The PDK used here is ASAP7 with modified .lib files: the timing, capacitance and power values were changed, while the .lef, .gds and wire RC files are unchanged. All results below are for the modified .lib, and differ from what the original PDK gives.

`src/rtl/mem_access_unit_if.sv`:
```
// mem_access_unit_if: request/response handshake and data-memory port of the MEM-stage access unit
interface mem_access_unit_if;
    logic        req_valid;
    logic        req_ready;
    logic        req_we;
    logic [15:0] req_addr;
    logic [15:0] req_wdata;
    logic        rsp_valid;
    logic [15:0] rsp_rdata;
    logic        rsp_err;
    logic        stall;
    logic [15:0] d_addr;
    logic        d_we;
    logic [15:0] d_wdata;
    logic [15:0] d_dataout;
    modport slave (
        input  req_valid, req_we, req_addr, req_wdata, d_dataout,
        output req_ready, rsp_valid, rsp_rdata, rsp_err, stall, d_addr, d_we, d_wdata
    );
    modport master (
        output req_valid, req_we, req_addr, req_wdata, d_dataout,
        input  req_ready, rsp_valid, rsp_rdata, rsp_err, stall, d_addr, d_we, d_wdata
    );
endinterface

```
`src/rtl/mem_access_unit.sv`:
```
// mem_access_unit: MEM-stage initiator sequencing one load/store at a time onto the data memory port
module mem_access_unit #(
    parameter int WAIT_CYCLES = 1,
    parameter int MEM_DEPTH   = 16
) (
    input logic              clk,
    input logic              r_st,
    mem_access_unit_if.slave bus
);
    // ERR spends the same cycle an ACCESS would, so errors respond with store latency
    typedef enum logic [2:0] {IDLE, ERR, ACCESS, WAIT, RESP} state_t;
    state_t      state_q, state_d;
    logic        we_q, we_d;
    logic [3:0]  cnt_q, cnt_d;
    logic        ready_q, ready_d, stall_q, stall_d;
    logic        rsp_valid_q, rsp_valid_d, rsp_err_q, rsp_err_d;
    logic        d_we_q, d_we_d;
    logic [15:0] d_addr_q, d_addr_d, d_wdata_q, d_wdata_d, rsp_rdata_q, rsp_rdata_d;
    logic        accept, oor, capture;
    assign accept  = bus.req_valid & (state_q == IDLE);
    assign oor     = 32'(bus.req_addr) >= MEM_DEPTH;
    assign capture = (state_q == ACCESS & ~we_q & WAIT_CYCLES == 0) | (state_q == WAIT & cnt_q == 4'd1);
    always_ff @(posedge clk) begin
        if (!r_st) begin
            state_q     <= IDLE;
            we_q        <= 1'b0;
            cnt_q       <= '0;
            ready_q     <= 1'b1;
            stall_q     <= 1'b0;
            rsp_valid_q <= 1'b0;
            rsp_err_q   <= 1'b0;
            d_we_q      <= 1'b0;
            d_addr_q    <= '0;
            d_wdata_q   <= '0;
            rsp_rdata_q <= '0;
        end else begin
            state_q     <= state_d;
            we_q        <= we_d;
            cnt_q       <= cnt_d;
            ready_q     <= ready_d;
            stall_q     <= stall_d;
            rsp_valid_q <= rsp_valid_d;
            rsp_err_q   <= rsp_err_d;
            d_we_q      <= d_we_d;
            d_addr_q    <= d_addr_d;
            d_wdata_q   <= d_wdata_d;
            rsp_rdata_q <= rsp_rdata_d;
        end
    end
    always_comb begin
        state_d = state_q;
        case (state_q)
            IDLE:    state_d = bus.req_valid ? (oor ? ERR : ACCESS) : IDLE;
            ERR:     state_d = RESP;
            ACCESS:  state_d = (we_q || WAIT_CYCLES == 0) ? RESP : WAIT;
            WAIT:    state_d = (cnt_q == 4'd1) ? RESP : WAIT;
            default: state_d = IDLE;
        endcase
        we_d  = accept ? bus.req_we : we_q;
        cnt_d = (state_q == ACCESS) ? 4'(WAIT_CYCLES) : (state_q == WAIT) ? cnt_q - 4'd1 : cnt_q;
    end
    always_comb begin
        ready_d     = state_d == IDLE;
        stall_d     = state_d != IDLE;
        rsp_valid_d = state_d == RESP;
        rsp_err_d   = state_q == ERR;
        d_we_d      = accept & ~oor & bus.req_we;
        d_addr_d    = (accept & ~oor) ? bus.req_addr : d_addr_q;
        d_wdata_d   = d_we_d ? bus.req_wdata : d_wdata_q;
        rsp_rdata_d = capture ? bus.d_dataout : rsp_rdata_q;
    end
    assign bus.req_ready = ready_q;
    assign bus.stall     = stall_q;
    assign bus.rsp_valid = rsp_valid_q;
    assign bus.rsp_err   = rsp_err_q;
    assign bus.rsp_rdata = rsp_rdata_q;
    assign bus.d_we      = d_we_q;
    assign bus.d_addr    = d_addr_q;
    assign bus.d_wdata   = d_wdata_q;
endmodule

```
`src/flat_wrapper.sv`:
```
// flat-port wrapper written by rule: the top's interface ports become plain ports
module mem_access_unit_flat 
#(
    parameter int WAIT_CYCLES = 1,
    parameter int MEM_DEPTH   = 16
)
  (clk, r_st, bus_req_valid, bus_req_we, bus_req_addr, bus_req_wdata, bus_d_dataout, bus_req_ready, bus_rsp_valid, bus_rsp_rdata, bus_rsp_err, bus_stall, bus_d_addr, bus_d_we, bus_d_wdata);
  mem_access_unit_if bus_i ();
  input logic clk;
  input logic r_st;
  input wire logic [$bits(bus_i.req_valid)-1:0] bus_req_valid;
  input wire logic [$bits(bus_i.req_we)-1:0] bus_req_we;
  input wire logic [$bits(bus_i.req_addr)-1:0] bus_req_addr;
  input wire logic [$bits(bus_i.req_wdata)-1:0] bus_req_wdata;
  input wire logic [$bits(bus_i.d_dataout)-1:0] bus_d_dataout;
  output wire logic [$bits(bus_i.req_ready)-1:0] bus_req_ready;
  output wire logic [$bits(bus_i.rsp_valid)-1:0] bus_rsp_valid;
  output wire logic [$bits(bus_i.rsp_rdata)-1:0] bus_rsp_rdata;
  output wire logic [$bits(bus_i.rsp_err)-1:0] bus_rsp_err;
  output wire logic [$bits(bus_i.stall)-1:0] bus_stall;
  output wire logic [$bits(bus_i.d_addr)-1:0] bus_d_addr;
  output wire logic [$bits(bus_i.d_we)-1:0] bus_d_we;
  output wire logic [$bits(bus_i.d_wdata)-1:0] bus_d_wdata;
  assign bus_i.req_valid = bus_req_valid;
  assign bus_i.req_we = bus_req_we;
  assign bus_i.req_addr = bus_req_addr;
  assign bus_i.req_wdata = bus_req_wdata;
  assign bus_i.d_dataout = bus_d_dataout;
  assign bus_req_ready = bus_i.req_ready;
  assign bus_rsp_valid = bus_i.rsp_valid;
  assign bus_rsp_rdata = bus_i.rsp_rdata;
  assign bus_rsp_err = bus_i.rsp_err;
  assign bus_stall = bus_i.stall;
  assign bus_d_addr = bus_i.d_addr;
  assign bus_d_we = bus_i.d_we;
  assign bus_d_wdata = bus_i.d_wdata;
  mem_access_unit #(.WAIT_CYCLES(WAIT_CYCLES), .MEM_DEPTH(MEM_DEPTH)) u_core (.clk(clk), .r_st(r_st), .bus(bus_i));
endmodule
```
`config.mk`:
```
export PLATFORM = asap7
export DESIGN_NAME = mem_access_unit_flat
export DESIGN_NICKNAME = d
export VERILOG_FILES = /design/src/rtl/mem_access_unit_if.sv /design/src/rtl/mem_access_unit.sv /design/src/flat_wrapper.sv
export SDC_FILE = /design/constraint.sdc
export NUM_CORES = 1
export LEC_CHECK = 0
export ABC_AREA = 1
export ABC_CLOCK_PERIOD_IN_PS = 330
export BUFFER_PORTS_ARGS = -buffer_cell BUFx4_ASAP7_75t_R
export CAP_MARGIN = 20
export CORE_MARGIN = 1.5
export CORE_UTILIZATION = 50
export CORNER = TC
export DETAILED_ROUTE_END_ITERATION = 8
export PLACE_DENSITY = 0.79
export SLEW_MARGIN = 20
export SYNTH_ARGS = -nofsm -noshare
export SYNTH_HDL_FRONTEND = slang
export SYNTH_SLANG_ARGS = --single-unit
export TC_NLDM_LIB_FILES = /design/modified/asap7sc7p5t_AO_RVT_TT_nldm_211120.lib /design/modified/asap7sc7p5t_INVBUF_RVT_TT_nldm_220122.lib /design/modified/asap7sc7p5t_OA_RVT_TT_nldm_211120.lib /design/modified/asap7sc7p5t_SIMPLE_RVT_TT_nldm_211120.lib /design/modified/asap7sc7p5t_SEQ_RVT_TT_nldm_220123.lib
```
`constraint.sdc`:
```
# times in ps, capacitances in fF
create_clock -name clk -period 330 [get_ports clk]
set_input_delay 16.5 -clock clk [delete_from_list [all_inputs] [get_ports clk]]
set_output_delay 16.5 -clock clk [all_outputs]
set_load 2 [all_outputs]
```
`asap7_excerpts/config.mk`:
```
# Excerpt of asap7/config.mk
# A value set with ?= is a default, which the design's own settings replace.
export DONT_USE_CELLS          = *x1p*_ASAP7* *xp*_ASAP7*
export DONT_USE_CELLS          += SDF* ICG*
export IO_PLACER_H             ?= M4
export IO_PLACER_V             ?= M5
export MIN_ROUTING_LAYER       ?= M2
export MIN_CLK_ROUTING_LAYER   ?= M4
export MAX_ROUTING_LAYER       ?= M7
```
`asap7_excerpts/tech.lef`:
```
# Excerpt of asap7/lef/asap7_tech_1x_201209.lef
LAYER M1
  TYPE ROUTING ;
  DIRECTION VERTICAL ;
  PITCH 0.036 ;
  WIDTH 0.018 ;
END M1
LAYER M2
  TYPE ROUTING ;
  DIRECTION HORIZONTAL ;
  WIDTH 0.018 ;
  PITCH 0.045 0.036 ;
END M2
LAYER M3
  TYPE ROUTING ;
  DIRECTION VERTICAL ;
  PITCH 0.036 ;
  WIDTH 0.018 ;
END M3
LAYER M4
  TYPE ROUTING ;
  DIRECTION HORIZONTAL ;
  PITCH 0.048 ;
  WIDTH 0.024 ;
END M4
LAYER M5
  TYPE ROUTING ;
  DIRECTION VERTICAL ;
  PITCH 0.048 ;
  WIDTH 0.024 ;
END M5
LAYER M6
  TYPE ROUTING ;
  DIRECTION HORIZONTAL ;
  PITCH 0.064 ;
  WIDTH 0.032 ;
END M6
LAYER M7
  TYPE ROUTING ;
  DIRECTION VERTICAL ;
  PITCH 0.064 ;
  WIDTH 0.032 ;
  TYPE ROUTING ;
  DIRECTION VERTICAL ;
END M7
# Excerpt of asap7/lef/asap7sc7p5t_28_R_1x_220121a.lef
SITE asap7sc7p5t
  CLASS CORE ;
  SIZE 0.054 BY 0.270 ;
END asap7sc7p5t
```
`asap7_excerpts/setRC.tcl`:
```
# Excerpt of asap7/setRC.tcl
# kohm/um and fF/um, for estimates until the routed wires are extracted.
set_layer_rc -layer M2 -resistance 4.62311E-02 -capacitance 1.84542E-01
set_layer_rc -layer M3 -resistance 3.63251E-02 -capacitance 1.53955E-01
set_layer_rc -layer M4 -resistance 2.03083E-02 -capacitance 1.89434E-01
set_layer_rc -layer M5 -resistance 1.93005E-02 -capacitance 1.71593E-01
set_layer_rc -layer M6 -resistance 1.18619E-02 -capacitance 1.76146E-01
set_layer_rc -layer M7 -resistance 1.25311E-02 -capacitance 1.47030E-01
set_wire_rc -signal -resistance 3.23151E-02 -capacitance 1.73323E-01
set_wire_rc -clock -resistance 5.13971E-02 -capacitance 1.44549E-01
```
`asap7_excerpts/modified/cells.lib`:
```
/* Modified .lib (not the original ASAP7 values) */
/* Excerpt of the modified library that the flow read. It holds, for a selection of cell families,
   the type with the most instances after synthesis of run 1. It also covers part of the worst setup
   path after layout of run 1. Some of that path's arcs have their delay table, with only the index
   points near the path's slews and loads. Of an arc's conditions, only those that set its delay on
   the path are kept. The other tables are samples, cut to their first index points. Units and
   nominal conditions, the same in each file, are given once. Other cells, attributes and tables are
   omitted. */
/* /design/modified/asap7sc7p5t_AO_RVT_TT_nldm_211120.lib (modified) */
library (asap7sc7p5t_AO_RVT_TT_nldm_211120) {
  delay_model : table_lookup;
  capacitive_load_unit (1,ff);
  leakage_power_unit : "1pW";
  time_unit : "1ps";
  voltage_unit : "1V";
  nom_voltage : 0.7;
  lu_table_template (delay_template_7x7_x1) {
    variable_1 : input_net_transition;
    variable_2 : total_output_net_capacitance;
  }
  power_lut_template (power_template_7x7_x1) {
    variable_1 : input_transition_time;
    variable_2 : total_output_net_capacitance;
  }
  cell (AOI21x1_ASAP7_75t_R) {
    area : 0.11664;
    leakage_power () {
      value : 83.7929;
    }
    pin (Y) {
      direction : output;
      function : "(!A1 * !B) + (!A2 * !B)";
      timing () {
        related_pin : "B";
        timing_sense : negative_unate;
        timing_type : combinational;
        when : "(A1 * !A2)";
        cell_rise (delay_template_7x7_x1) {
          index_1 ("10, 20, 40, 80");
          index_2 ("0.36, 0.72");
          values ( \
            "11.8504, 13.5172", \
            "15.0387, 17.1127", \
            "19.3632, 22.0455", \
            "24.9609, 28.6336" \
          );
        }
      }
      internal_power () {
        related_pin : "B";
        when : "(!A1 * !A2)";
        rise_power (power_template_7x7_x1) {
          index_1 ("5, 10");
          index_2 ("0.36, 0.72");
          values ( \
            "0.215608, 0.218963", \
            "0.210725, 0.214898" \
          );
        }
      }
    }
    pin (A1) {
      direction : input;
      capacitance : 1.02352;
    }
    pin (A2) {
      direction : input;
      capacitance : 0.886226;
    }
    pin (B) {
      direction : input;
      capacitance : 1.04362;
    }
  }
}
/* /design/modified/asap7sc7p5t_INVBUF_RVT_TT_nldm_220122.lib (modified) */
library (asap7sc7p5t_INVBUF_RVT_TT_nldm_211120) {
  lu_table_template (delay_template_7x7_x1) {
    variable_1 : input_net_transition;
    variable_2 : total_output_net_capacitance;
  }
  cell (BUFx2_ASAP7_75t_R) {
    area : 0.0729;
    leakage_power () {
      value : 60.0274;
    }
    pin (Y) {
      direction : output;
      function : "A";
    }
    pin (A) {
      direction : input;
      capacitance : 0.518251;
    }
  }
  cell (BUFx3_ASAP7_75t_R) {
    area : 0.08748;
    pin (Y) {
      direction : output;
      function : "A";
      timing () {
        related_pin : "A";
        timing_sense : positive_unate;
        timing_type : combinational;
        cell_rise (delay_template_7x7_x1) {
          index_1 ("5, 10, 20");
          index_2 ("11.52, 23.04, 46.08");
          values ( \
            "32.2274, 48.8297, 81.7911", \
            "34.1351, 50.7255, 83.7078", \
            "37.5421, 54.1386, 87.1244" \
          );
        }
      }
    }
    pin (A) {
      direction : input;
      capacitance : 0.610702;
    }
  }
  cell (INVx1_ASAP7_75t_R) {
    area : 0.04374;
    leakage_power () {
      value : 19.9519;
    }
    pin (Y) {
      direction : output;
      function : "!A";
      timing () {
        related_pin : "A";
        timing_sense : negative_unate;
        timing_type : combinational;
        cell_rise (delay_template_7x7_x1) {
          index_1 ("20, 40, 80, 160");
          index_2 ("0.72, 1.44, 2.88");
          values ( \
            "11.2454, 14.8105, 20.5297", \
            "15.2192, 20.0776, 27.389", \
            "20.4513, 27.2796, 37.5785", \
            "27.7082, 37.1556, 51.4692" \
          );
        }
      }
    }
    pin (A) {
      direction : input;
      capacitance : 0.489743;
    }
  }
}
/* /design/modified/asap7sc7p5t_OA_RVT_TT_nldm_211120.lib (modified) */
library (asap7sc7p5t_OA_RVT_TT_nldm_211120) {
  lu_table_template (delay_template_7x7_x1) {
    variable_1 : input_net_transition;
    variable_2 : total_output_net_capacitance;
  }
  power_lut_template (power_template_7x7_x1) {
    variable_1 : input_transition_time;
    variable_2 : total_output_net_capacitance;
  }
  cell (OAI21x1_ASAP7_75t_R) {
    area : 0.11664;
    leakage_power () {
      value : 93.857;
    }
    pin (Y) {
      direction : output;
      function : "(!A1 * !A2) + (!B)";
      timing () {
        related_pin : "A2";
        timing_sense : negative_unate;
        timing_type : combinational;
        cell_fall (delay_template_7x7_x1) {
          index_1 ("40, 80");
          index_2 ("0.72, 1.44");
          values ( \
            "13.9215, 16.7665", \
            "17.7238, 21.5312" \
          );
        }
      }
      internal_power () {
        related_pin : "B";
        when : "(!A1 * A2)";
        rise_power (power_template_7x7_x1) {
          index_1 ("5, 10, 20");
          index_2 ("0.72, 1.44, 2.88");
          values ( \
            "0.272013, 0.274934, 0.279629", \
            "0.26409, 0.269381, 0.271304", \
            "0.260646, 0.262193, 0.268293" \
          );
        }
      }
    }
    pin (A1) {
      direction : input;
      capacitance : 0.956664;
    }
    pin (A2) {
      direction : input;
      capacitance : 0.819147;
    }
    pin (B) {
      direction : input;
      capacitance : 1.07559;
    }
  }
}
/* /design/modified/asap7sc7p5t_SIMPLE_RVT_TT_nldm_211120.lib (modified) */
library (asap7sc7p5t_SIMPLE_RVT_TT_nldm_211120) {
  lu_table_template (delay_template_7x7_x1) {
    variable_1 : input_net_transition;
    variable_2 : total_output_net_capacitance;
  }
  cell (AND3x1_ASAP7_75t_R) {
    area : 0.08748;
    leakage_power () {
      value : 41.3116;
    }
    pin (Y) {
      direction : output;
      function : "(A * B * C)";
      timing () {
        related_pin : "A";
        timing_sense : positive_unate;
        timing_type : combinational;
        cell_rise (delay_template_7x7_x1) {
          index_1 ("5, 10");
          index_2 ("0.72, 1.44, 2.88");
          values ( \
            "25.6267, 30.0522, 37.6204", \
            "27.1428, 31.6236, 39.1049" \
          );
        }
      }
    }
    pin (A) {
      direction : input;
      capacitance : 0.55437;
    }
    pin (B) {
      direction : input;
      capacitance : 0.519834;
    }
    pin (C) {
      direction : input;
      capacitance : 0.519153;
    }
  }
  cell (NAND2x1_ASAP7_75t_R) {
    area : 0.08748;
    leakage_power () {
      value : 35.5818;
    }
    pin (Y) {
      direction : output;
      function : "(!A) + (!B)";
    }
    pin (A) {
      direction : input;
      capacitance : 0.722834;
    }
    pin (B) {
      direction : input;
      capacitance : 0.722942;
    }
  }
  cell (NAND2x2_ASAP7_75t_R) {
    area : 0.1458;
    pin (Y) {
      direction : output;
      function : "(!A) + (!B)";
      timing () {
        related_pin : "B";
        timing_sense : negative_unate;
        timing_type : combinational;
        cell_fall (delay_template_7x7_x1) {
          index_1 ("20, 40");
          index_2 ("1.44, 2.88, 5.76");
          values ( \
            "12.3364, 15.7968, 21.2786", \
            "15.5197, 20.3089, 27.7722" \
          );
        }
      }
    }
    pin (A) {
      direction : input;
      capacitance : 1.4031;
    }
    pin (B) {
      direction : input;
      capacitance : 1.48885;
    }
  }
  cell (NOR2x1_ASAP7_75t_R) {
    area : 0.08748;
    leakage_power () {
      value : 62.3677;
    }
    pin (Y) {
      direction : output;
      function : "(!A * !B)";
    }
    pin (A) {
      direction : input;
      capacitance : 0.901224;
    }
    pin (B) {
      direction : input;
      capacitance : 0.915462;
    }
  }
  cell (NOR2x2_ASAP7_75t_R) {
    area : 0.1458;
    pin (Y) {
      direction : output;
      function : "(!A * !B)";
      timing () {
        related_pin : "B";
        timing_sense : negative_unate;
        timing_type : combinational;
        cell_rise (delay_template_7x7_x1) {
          index_1 ("10, 20, 40, 80");
          index_2 ("1.44, 2.88, 5.76");
          values ( \
            "8.40732, 10.9424, 15.8522", \
            "10.564, 13.6085, 18.5195", \
            "13.4493, 17.4213, 23.7567", \
            "17.0947, 22.5517, 31.1685" \
          );
        }
      }
    }
    pin (A) {
      direction : input;
      capacitance : 1.73771;
    }
    pin (B) {
      direction : input;
      capacitance : 1.84575;
    }
  }
}
/* /design/modified/asap7sc7p5t_SEQ_RVT_TT_nldm_220123.lib (modified) */
library (asap7sc7p5t_SEQ_RVT_TT_nldm_220123) {
  lu_table_template (delay_template_7x7) {
    variable_1 : input_net_transition;
    variable_2 : total_output_net_capacitance;
  }
  power_lut_template (passive_power_template_7x1) {
    variable_1 : input_transition_time;
  }
  cell (DFFHQNx1_ASAP7_75t_R) {
    area : 0.2916;
    leakage_power () {
      value : 174.6;
    }
    pin (QN) {
      direction : output;
      function : "IQN";
      timing () {
        related_pin : "CLK";
        timing_sense : non_unate;
        timing_type : rising_edge;
        cell_fall (delay_template_7x7) {
          index_1 ("20, 40, 80");
          index_2 ("1.44, 2.88");
          values ( \
            "80.6771, 92.7337", \
            "88.8399, 100.894", \
            "100.058, 112.119" \
          );
        }
      }
    }
    pin (CLK) {
      direction : input;
      capacitance : 0.365547;
      internal_power () {
        when : "(!D * !QN)";
        fall_power (passive_power_template_7x1) {
          index_1 ("5, 10, 20");
          values ( \
            "0.436116, 0.433508, 0.429025" \
          );
        }
      }
    }
    pin (D) {
      direction : input;
      capacitance : 0.430293;
    }
    ff (IQN,IQNN) {
      clocked_on : "CLK";
      next_state : "!D";
    }
  }
}
```
(results with the modified .lib)
# Yosys cells after proc, flatten, opt, wreduce, memory -nomap -nowiden
# Cells that the tools add are included.
# word_totals
reg_bits,61
in_bits,52
output_inout_bits,53
wordCells,37
# op_classes
n_addsub,1
mux,7
n_reduce_logical,5
n_eq_ne,5
order_cmp,1
n_bitwise,6
# op_table
op,count
$ge 16x5->1 const B,1
$pmux 3 s4,1
$mux 3,3
$eq 3x2->1 const B,2
$logic_not 3->1,2
$and 1x1->1,4
$eq 4x1->1 const B,1
$sub 4x1->4 const B,1
$eq 3x1->1 const B,1
$eq 3x3->1 const B,1
$reduce_bool 3->1,1
$mux 1,2
$mux 2,1
$not 1->1,2
$reduce_bool 2->1,1
$reduce_or 2->1,1

# Depth between registers and ports, before layout
# Gate-level depths: netlist of run 1.
# logic_depth
depth_word,5
mapped_depth,9
depth_no_buf,9

# Least setup slack after synthesis of run 1
# No wires, ideal clock.
# synth_path
path_type,register to register
startpoint,reg u_core.state_q[0]
endpoint,reg u_core.d_wdata_q[10] (netlist: u_core.bus.d_wdata[10])
path_buffers,1
path_slack_ps,40.1
arrival_ps,263.7
setup_time_ps,26.2
required_ps,303.8
synth_period_minus_slack_ps,289.9
stages_incl_launch_ff,7
path_cell_list,DFFHQNx1 -> NAND2x2 -> NOR3x2 -> NAND3x2 -> BUFx12f -> OAI21x1 -> NOR2x2
# synth_via
elab_chain_len,4
# synth_rtl
item,line,source
"start, declared",mem_access_unit.sv:12,"state_t state_q, state_d;"
"start signal, assigned",mem_access_unit.sv:37,state_q <= state_d;
$logic_not 3->1,mem_access_unit.sv:20,assign accept = bus.req_valid & (state_q == IDLE);
$and 1x1->1,mem_access_unit.sv:20,
$and 1x1->1 (2 in series),mem_access_unit.sv:67,d_we_d = accept & ~oor & bus.req_we;
"end signal, assigned",mem_access_unit.sv:46,d_wdata_q <= d_wdata_d;
"end, declared",mem_access_unit.sv:18,"logic [15:0] d_addr_q, d_addr_d, d_wdata_q, d_wdata_d, rsp_rdata_q, rsp_rdata_d;"
# No other way between the ends.
# A chain may end at the register's enable or synchronous reset.

# Worst setup path after layout of run 1
# layout_path
startpoint,reg u_core.state_q[1]
endpoint,reg u_core.rsp_rdata_q[2] (netlist: u_core.bus.rsp_rdata[2])
# layout_via
elab_chain_len,2
# layout_rtl
item,line,source
$eq 3x2->1,mem_access_unit.sv:22,assign capture = (state_q == ACCESS & ~we_q & WAIT_CYCLES == 0) | (state_q == WAIT & cnt_q == 4'd1);
$and 1x1->1,mem_access_unit.sv:22,
"end signal, assigned",mem_access_unit.sv:47,rsp_rdata_q <= rsp_rdata_d;
"end, declared",mem_access_unit.sv:18,
# No other way between the ends.

# Cells and area after synthesis of run 1, for the excerpt's cell types
# synth_cells_by_type
lib_cell,count,total_area_um2
INVx1,82,3.587
DFFHQNx1,60,17.496
AOI21x1,40,4.666
OAI21x1,37,4.316
NOR2x1,33,2.887
NOR2x2,11,1.604
BUFx2,7,0.510
NAND2x1,5,0.437
NAND2x2,3,0.437
AND3x1,2,0.175
BUFx3,1,0.087
other types (14),39,6.065
total,320,42.267

# Cell delays on the worst setup path of the routed design of run 1
# With extracted wires. A load is pins plus wire; the timer also models wire resistance, so a delay can differ from the table's value at that load.
# layout_path_start
path_type,register to register
launch_clk_at_ps,63.9
# layout_path_arcs
lib_cell,arc,edge_in_out,wire_delay_in_ps,in_slew_ps,fanout,output_load_fF,arc_delay_ps
DFFHQNx1,CLK->QN,rise->fall,0.0,30.9,2,1.89,88.9
INVx1,A->Y,fall->rise,0.0,41.6,1,1.63,21.3
NAND2x2,B->Y,rise->fall,0.1,24.6,5,4.57,20.1
NOR2x1,B->Y,fall->rise,0.4,30.9,6,5.68,30.4
INVx3,A->Y,rise->fall,0.4,51.5,4,4.29,18.0
NOR2x2,B->Y,fall->rise,0.4,21.8,3,2.79,13.7
BUFx3,A->Y,rise->rise,0.1,16.6,20,19.58,44.5
OAI21x1,A2->Y,rise->fall,7.4,75.1,1,1.19,19.7
AOI21x1,B->Y,fall->rise,0.1,24.6,1,0.69,18.0
BUFx2,A->Y,rise->rise,0.1,24.9,1,0.54,23.2
# layout_capture
arrival_ps,370.9
required_ps,381.8
path_slack_ps,10.9

(results with the modified .lib)
==> results of run 1 <==
state kept, by name, indices dropped and copies added (netlist names):
register	flops
u_core.bus.req_ready	1
u_core.bus.d_addr	16
u_core.we_q	1
u_core.state_q	2
u_core.bus.d_we	1
u_core.bus.rsp_rdata	16
u_core.bus.d_wdata	16
u_core.cnt_q	4
u_core.bus.stall	1
u_core.bus.rsp_valid	1
u_core.bus.rsp_err	1
stage by stage:
stage | std cells | area, sq um | setup slack [ps] | hold slack, ps | total power, mW
6_report | 595 | 62.5 | 10.9 | 3.26 | 0.415
5_1_grt | 595 | 62.5 | 1.10 | 0.347 | 0.426
4_1_cts | 591 | 62.2 | 15.5 | 1.12 | 0.415
3_5_place_dp | 483 | 53.7 | 36.1 | 45.4 | 0.220
3_3_place_gp | 483 | 53.7 | 40.0 | 44.9 | 0.220
2_1_floorplan | 320 | 42.3 | 40.1 | 17.1 | 0.196
worst min-delay path by stage:
stage | endpoint | slack, ps
detailed placement | u_core.bus.d_wdata[15] | 45
finish | u_core.bus.d_wdata[13] | 3
global route | u_core.bus.d_wdata[6] | 0.3
CTS | u_core.bus.d_wdata[10] | 1
floorplan | u_core.bus.rsp_rdata[10] | 17
global placement | u_core.bus.rsp_rdata[6] | 45
per-layer routing:
layer / share of wire, % / up-vias / global-route usage [%]
M7: 0 / - / 0
M6: 0 / 0 / 0
M5: 7.8 / 0 / 4.16
M4: 6.6 / 82 / 2.50
M3: 53 / 160 / 17.0
M2: 33 / 1671 / 14.5
M1: - / 1393 / -
power by group through the flow:
stage | clock network, mW | logic [mW] | registers [mW]
6_report | 0.183 | 0.0681 | 0.164
5_1_grt | 0.190 | 0.0709 | 0.164
4_1_cts | 0.183 | 0.0668 | 0.164
3_5_place_dp | 0 | 0.0484 | 0.172
3_3_place_gp | 0 | 0.0481 | 0.172
2_1_floorplan | 0 | 0.0243 | 0.172
synth_stat cells:
master / n / area [sq um]
NOR3x2: 1 / 0.292
AO21x1: 1 / 0.0875
OAI21x1: 37 / 4.32
NAND3x1: 1 / 0.160
NOR2x2: 11 / 1.60
AND4x1: 1 / 0.102
AND2x2: 1 / 0.0875
BUFx2: 7 / 0.510
AND3x1: 2 / 0.175
AOI211x1: 12 / 2.10
BUFx6f: 4 / 0.583
BUFx3: 1 / 0.0875
AOI21x1: 40 / 4.67
NOR2x1: 33 / 2.89
NAND2x1: 5 / 0.437
INVx3: 1 / 0.0729
BUFx12f: 1 / 0.262
INVx1: 82 / 3.59
DFFHQNx1: 60 / 17.5
NOR3x1: 6 / 0.962
BUFx4f: 1 / 0.117
BUFx12: 1 / 0.233
OA21x2: 7 / 0.714
NAND2x2: 3 / 0.437
NAND3x2: 1 / 0.292
area by class of cell:
| type | count | area, sq um |
|---|---|---|
| Fill cell | 387 | 19.3 |
| Clock buffer | 12 | 1.44 |
| Timing Repair Buffer | 208 | 18.3 |
| Multi-Input combinational cell | 162 | 19.3 |
| Tap cell | 66 | 1.92 |
| Clock inverter | 4 | 0.365 |
| Sequential cell | 60 | 17.5 |
| Inverter | 83 | 3.66 |
worst register-to-register path, stage delays in order, from the launching register on:
cell and delay (ps):
DFFHQNx1 89, INVx1 21, NAND2x2 20, NOR2x1 31
INVx3 18, NOR2x2 14, BUFx3 45, OAI21x1 27
AOI21x1 18, BUFx2 23
kinds of logic after synthesis:
family	after synthesis	synth area share [%]
flops	60	41.4
compound gates	97	28.1
simple gates	65	17.6
buf+inv	98	12.9
==> impl_metrics.py, run 1 <==
metrics = {
    "run_status": {
        "status": "finished clean",
    },
    "setup_path": {
        "crit_type": "flip-flop to flip-flop",
        "endpoint": "u_core.bus.rsp_rdata[2]",
        "crit_path_start_kind": "flip-flop",
        "critPathLaunch": "u_core.state_q[1]",
        "cp_slowest_cell": "DFFHQNx1",
        "critPathBufInv": 4,
        "reg2reg_depth": 9,
        "path_max_fanout": 20,
        "rr_startpoint": "u_core.state_q[1]",
        "critPathRequiredTime_ps": 382,
        "cpPeakStageDelay_ps": 89,
        "rrSetupSlack_ps": 11,
        "cp.depth": 9,
        "reg2reg_to": "u_core.bus.rsp_rdata[2]",
        "cp_cell_sequence": "INVx1 > NAND2x2 > NOR2x1 > INVx3 > NOR2x2 > BUFx3 > OAI21x1 > AOI21x1 > BUFx2",
        "worstSetupEndpointType": "flip-flop",
        "arrival_ps": 371,
        "critPathTopFamily": "buffers and inverters",
    },
    "pwr": {
        "powerDensity_nw_per_um2": 6640,
        "p_leak_nw": 34.8,
        "switching_power_mw": 0.103,
        "ir_worst_vdd_v": 0.00252,
        "p_sw_share_pct": 24.8,
        "p_clk_share_pct": 44.0,
        "p_int_mw": 0.312,
        "combPwrFrac_pct": 16.4,
        "p_seq_share_pct": 39.6,
    },
    "clocking": {
        "cts-root-buf": "BUFx2",
        "insertion_delay_ps": 65,
        "clock_sinks": 60,
        "postCtsSetupBuffers": 0,
        "cts_resized": 0,
        "cts_tree": "done",
        "cts_hold_buf": 92,
        "clkTransAtPathRegs_ps": 36,
        "cts-buffers-inserted": 9,
        "clk_path_buf_depth": 2,
        "htreeDepth": 3,
    },
    "final_layout": {
        "nets": 576,
        "layout_common_cells": "BUFx2, BUFx4, INVx1",
        "final_common_cell": "BUFx2",
        "drive_above_1_share_pct": 47.1,
        "syn_to_final_growth_pct": 47.9,
        "diodes": 0,
        "finish.utilization_pct": 76.4,
    },
    "drt": {
        "routedLengthm2_um": 304,
        "route.vias.total": 3306,
        "first_iter_violations": 58,
        "dr_wl_m3_um": 492,
        "drc": 0,
        "ant_nets": 0,
        "first_pass_iters": 2,
        "viasPerCell": 5.56,
        "routed_wirelength_um": 933,
        "post_drt_wl_per_cell_um": 1.57,
        "wl_m4_um": 62,
    },
    "floorplanning": {
        "die_area_sq_um": 149,
        "die_x_um": 12.2,
        "core_area_sq_um": 81.8,
        "io_pins": 105,
        "initial_utilization_pct": 51.7,
        "die_h_um": 12.2,
        "rows": 33,
    },
    "global_route": {
        "grt_pass1_wl_um": 1540,
        "grt_max_degree": 22,
        "grt_pass1_vias": 3460,
        "grt_usage_pct": 7.87,
        "overflow": 0,
    },
    "timing": {
        "slew_headroom_pct": 65.6,
        "fin_crit_ps": 319,
        "setup-tns-final_ps": 0,
        "fin_crit_sh_pct": 96.7,
        "clock-skew-final_ps": 5.03,
        "fmax_ghz": 3.13,
        "maxSlewViolCount": 0,
        "hold_viol_final": 0,
        "tightest_slew_ps": 110,
        "rsz0062_at_grt": "false",
        "setup_violations": 0,
    },
    "yosys": {
        "avgSynthCellArea_sq_um": 0.132,
        "seq_area_frac_synth_pct": 41.4,
        "ys_warn_count": 1,
        "syn-cell-area_sq_um": 42.3,
        "synth.ff_latch_count": 60,
        "syn_inst": 320,
        "synth_cell_type_count": 25,
        "synth_nets": 372,
    },
    "place": {
        "port_buffers": 104,
        "place_hpwl_um": 644,
        "routabilityCongestion": 0.527,
    },
    "run": {
        "maxCapViolCount": 0,
    },
    "hold_path": {
        "min_path_cells": 5,
        "worstHoldPathType": "input port to flip-flop",
        "worstHoldStart": "bus_req_wdata[13]",
    },
}
Note: power is estimated with default switching activity, not from simulation.
==> inputs of run 2 (changes only) <==
Settings changed: BUFFER_PORTS_ARGS -buffer_cell BUFx4_ASAP7_75t_R to default, DONT_BUFFER_PORTS from default to 1, PLACE_DENSITY 0.79 to 0.68.
(results with the modified .lib)
==> run 2 against run 1 <==
Net effect: hold slack improved by 4.2 ps; sequential power about the same; utilization decreased by 8.1 points; critical endpoint is now u_core.bus.d_wdata[14]; largest cell class unchanged; highest routed layer unchanged.
==> impl_metrics.py, run 2 (same netlist as run 1, synthesis figures left out) <==
metrics = {
    "clocking": {
        "insertion_delay_ps": 64,
        "cts-root-buf": "BUFx2",
        "cts-buffers-inserted": 9,
        "cts_resized": 0,
        "clkTransAtPathRegs_ps": 27,
        "clock_sinks": 60,
        "htreeDepth": 3,
        "clk_path_buf_depth": 2,
        "cts_tree": "done",
    },
    "setup_path": {
        "arrival_ps": 361,
        "path_max_fanout": 17,
        "critPathBufInv": 2,
        "cp_common_cell": "BUFx2",
        "reg2reg_to": "u_core.bus.d_wdata[14]",
        "cp_slowest_cell": "DFFHQNx1",
        "worstSetupEndpointType": "flip-flop",
        "cp.depth": 7,
        "cp_cell_sequence": "NAND2x2 > NOR3x2 > NAND3x2 > OAI21x1 > BUFx2 > NOR2x2 > BUFx2",
        "reg2reg_depth": 7,
        "crit_type": "flip-flop to flip-flop",
        "rrSetupSlack_ps": 19,
        "crit_path_start_kind": "flip-flop",
        "cpPeakStageDelay_ps": 99,
        "critPathTopFamily": "simple AND/OR/NAND/NOR gates",
        "critPathRequiredTime_ps": 380,
        "rr_startpoint": "u_core.bus.rsp_valid",
    },
    "timing": {
        "hold_viol_final": 0,
        "tightest_slew_ps": 172,
        "fin_crit_sh_pct": 94.4,
        "slew_headroom_pct": 46.2,
        "setup_violations": 0,
        "fmax_ghz": 3.21,
        "setup-tns-final_ps": 0,
        "maxSlewViolCount": 0,
        "fin_crit_ps": 311,
        "rsz0062_at_grt": "false",
        "clock-skew-final_ps": 5.15,
    },
    "run_status": {
        "status": "finished clean",
    },
    "floorplanning": {
        "rows": 33,
        "die_h_um": 12.2,
        "io_pins": 105,
        "core_area_sq_um": 81.8,
        "die_x_um": 12.2,
        "die_area_sq_um": 149,
        "initial_utilization_pct": 51.7,
    },
    "final_layout": {
        "finish.utilization_pct": 68.3,
        "fill_cells": 431,
        "diodes": 0,
        "stdcell_area_sq_um": 55.9,
        "drive_above_1_share_pct": 41.2,
        "nets": 525,
        "layout_common_cells": "BUFx2, INVx1, DFFHQNx1",
        "syn_to_final_growth_pct": 32.3,
        "final_common_cell": "BUFx2",
    },
    "drt": {
        "route.vias.total": 3056,
        "first_iter_violations": 62,
        "wl_m4_um": 87,
        "ant_nets": 0,
        "first_pass_iters": 2,
        "routedLengthm2_um": 292,
        "dr_wl_m3_um": 421,
        "viasPerCell": 5.62,
        "drc": 0,
        "post_drt_wl_per_cell_um": 1.63,
        "routed_wirelength_um": 887,
    },
    "global_route": {
        "grt_pass1_vias": 3007,
        "grt_max_degree": 40,
        "grt_usage_pct": 6.98,
        "grt_pass1_wl_um": 1340,
        "overflow": 0,
    },
    "place": {
        "port_buffers": 0,
        "place_hpwl_um": 568,
        "routabilityCongestion": 0.524,
        "dpl_cell_area_sq_um": 43.0,
    },
    "pwr": {
        "switching_power_mw": 0.0928,
        "combPwrFrac_pct": 15.7,
        "powerDensity_nw_per_um2": 6730,
        "p_clk_share_pct": 40.6,
        "ir_worst_vdd_v": 0.00164,
        "p_int_mw": 0.283,
        "p_seq_share_pct": 43.7,
        "p_leak_nw": 28.7,
        "p_sw_share_pct": 24.7,
    },
    "hold_path": {
        "worstHoldStart": "r_st",
        "min_path_cells": 3,
        "worstHoldPathType": "input port to flip-flop",
        "hold_end": "u_core.cnt_q[2]",
    },
    "run": {
        "maxCapViolCount": 0,
    },
}
run 2: changes by cell type in the layout (fill, tap and decap cells not counted), sizes merged:
cell / previous run / this run
BUF: 220 / 170
INV: 87 / 86
run 2: metrics by stage:
stage          std cells  hold WS (ps)  total power [mW]  setup WS [ps]
6_report             544          7.47             0.376           18.6
3_3_place_gp         376          16.8             0.192           41.7
2_1_floorplan        320          17.1             0.196           40.1
5_1_grt              544          1.63             0.389           4.18
4_1_cts              494         -27.2             0.365           6.31
3_5_place_dp         376          17.1             0.192           38.3
run 2: how the worst max path moves through the flow:
stage | startpoint | to
final | u_core.bus.rsp_valid | u_core.bus.d_wdata[14]
after global placement | u_core.bus.rsp_valid | u_core.bus.rsp_rdata[14]
after global routing | u_core.bus.rsp_valid | u_core.bus.d_wdata[14]
after floorplan | u_core.state_q[0] | u_core.bus.d_wdata[10]
after CTS | u_core.state_q[0] | u_core.bus.d_wdata[8]
after detailed placement | u_core.bus.rsp_valid | u_core.bus.rsp_rdata[13]
run 2: worst reg2reg max path, stage delays in order (launching register included):
cell	delay [ps]
DFFHQNx1	99
NAND2x2	44
NOR3x2	20
NAND3x2	57
OAI21x1	24
BUFx2	28
NOR2x2	8
BUFx2	18
run 2: timing repair:
item / CTS / global route
hold buffers: 102 / 47
setup endpoints to repair: 0 / 2
setup buffers: 0 / 1
endpoints found under the hold margin: 44 / 35
run 2: cell type report:
type	instances	area, sq um	share of cell area (%)
Sequential cell	60	17.5	31.3
Timing Repair Buffer	157	12.0	21.5
Multi-Input combinational cell	162	19.3	34.6
Clock inverter	3	0.204	0.365
Inverter	83	3.66	6.55
Clock buffer	13	1.30	2.32
Tap cell	66	1.92	3.44
run 2: power by group through the flow:
stage	Clock (mW)	Sequential, mW	Combinational, mW
3_3_place_gp	0	0.172	0.0201
2_1_floorplan	0	0.172	0.0243
3_5_place_dp	0	0.172	0.0203
6_report	0.153	0.164	0.0590
4_1_cts	0.155	0.165	0.0453
5_1_grt	0.162	0.164	0.0618
run 2: layer usage:
layer  vias to the layer above  part of all wire [%]  GRT usage (%)
M2                        1536                    33           12.8
M5                           0                   9.7           4.22
M7                           -                     0              0
M1                        1291                     -              -
M4                          81                   9.8           3.99
M3                         148                    47           13.4
M6                           0                     0              0
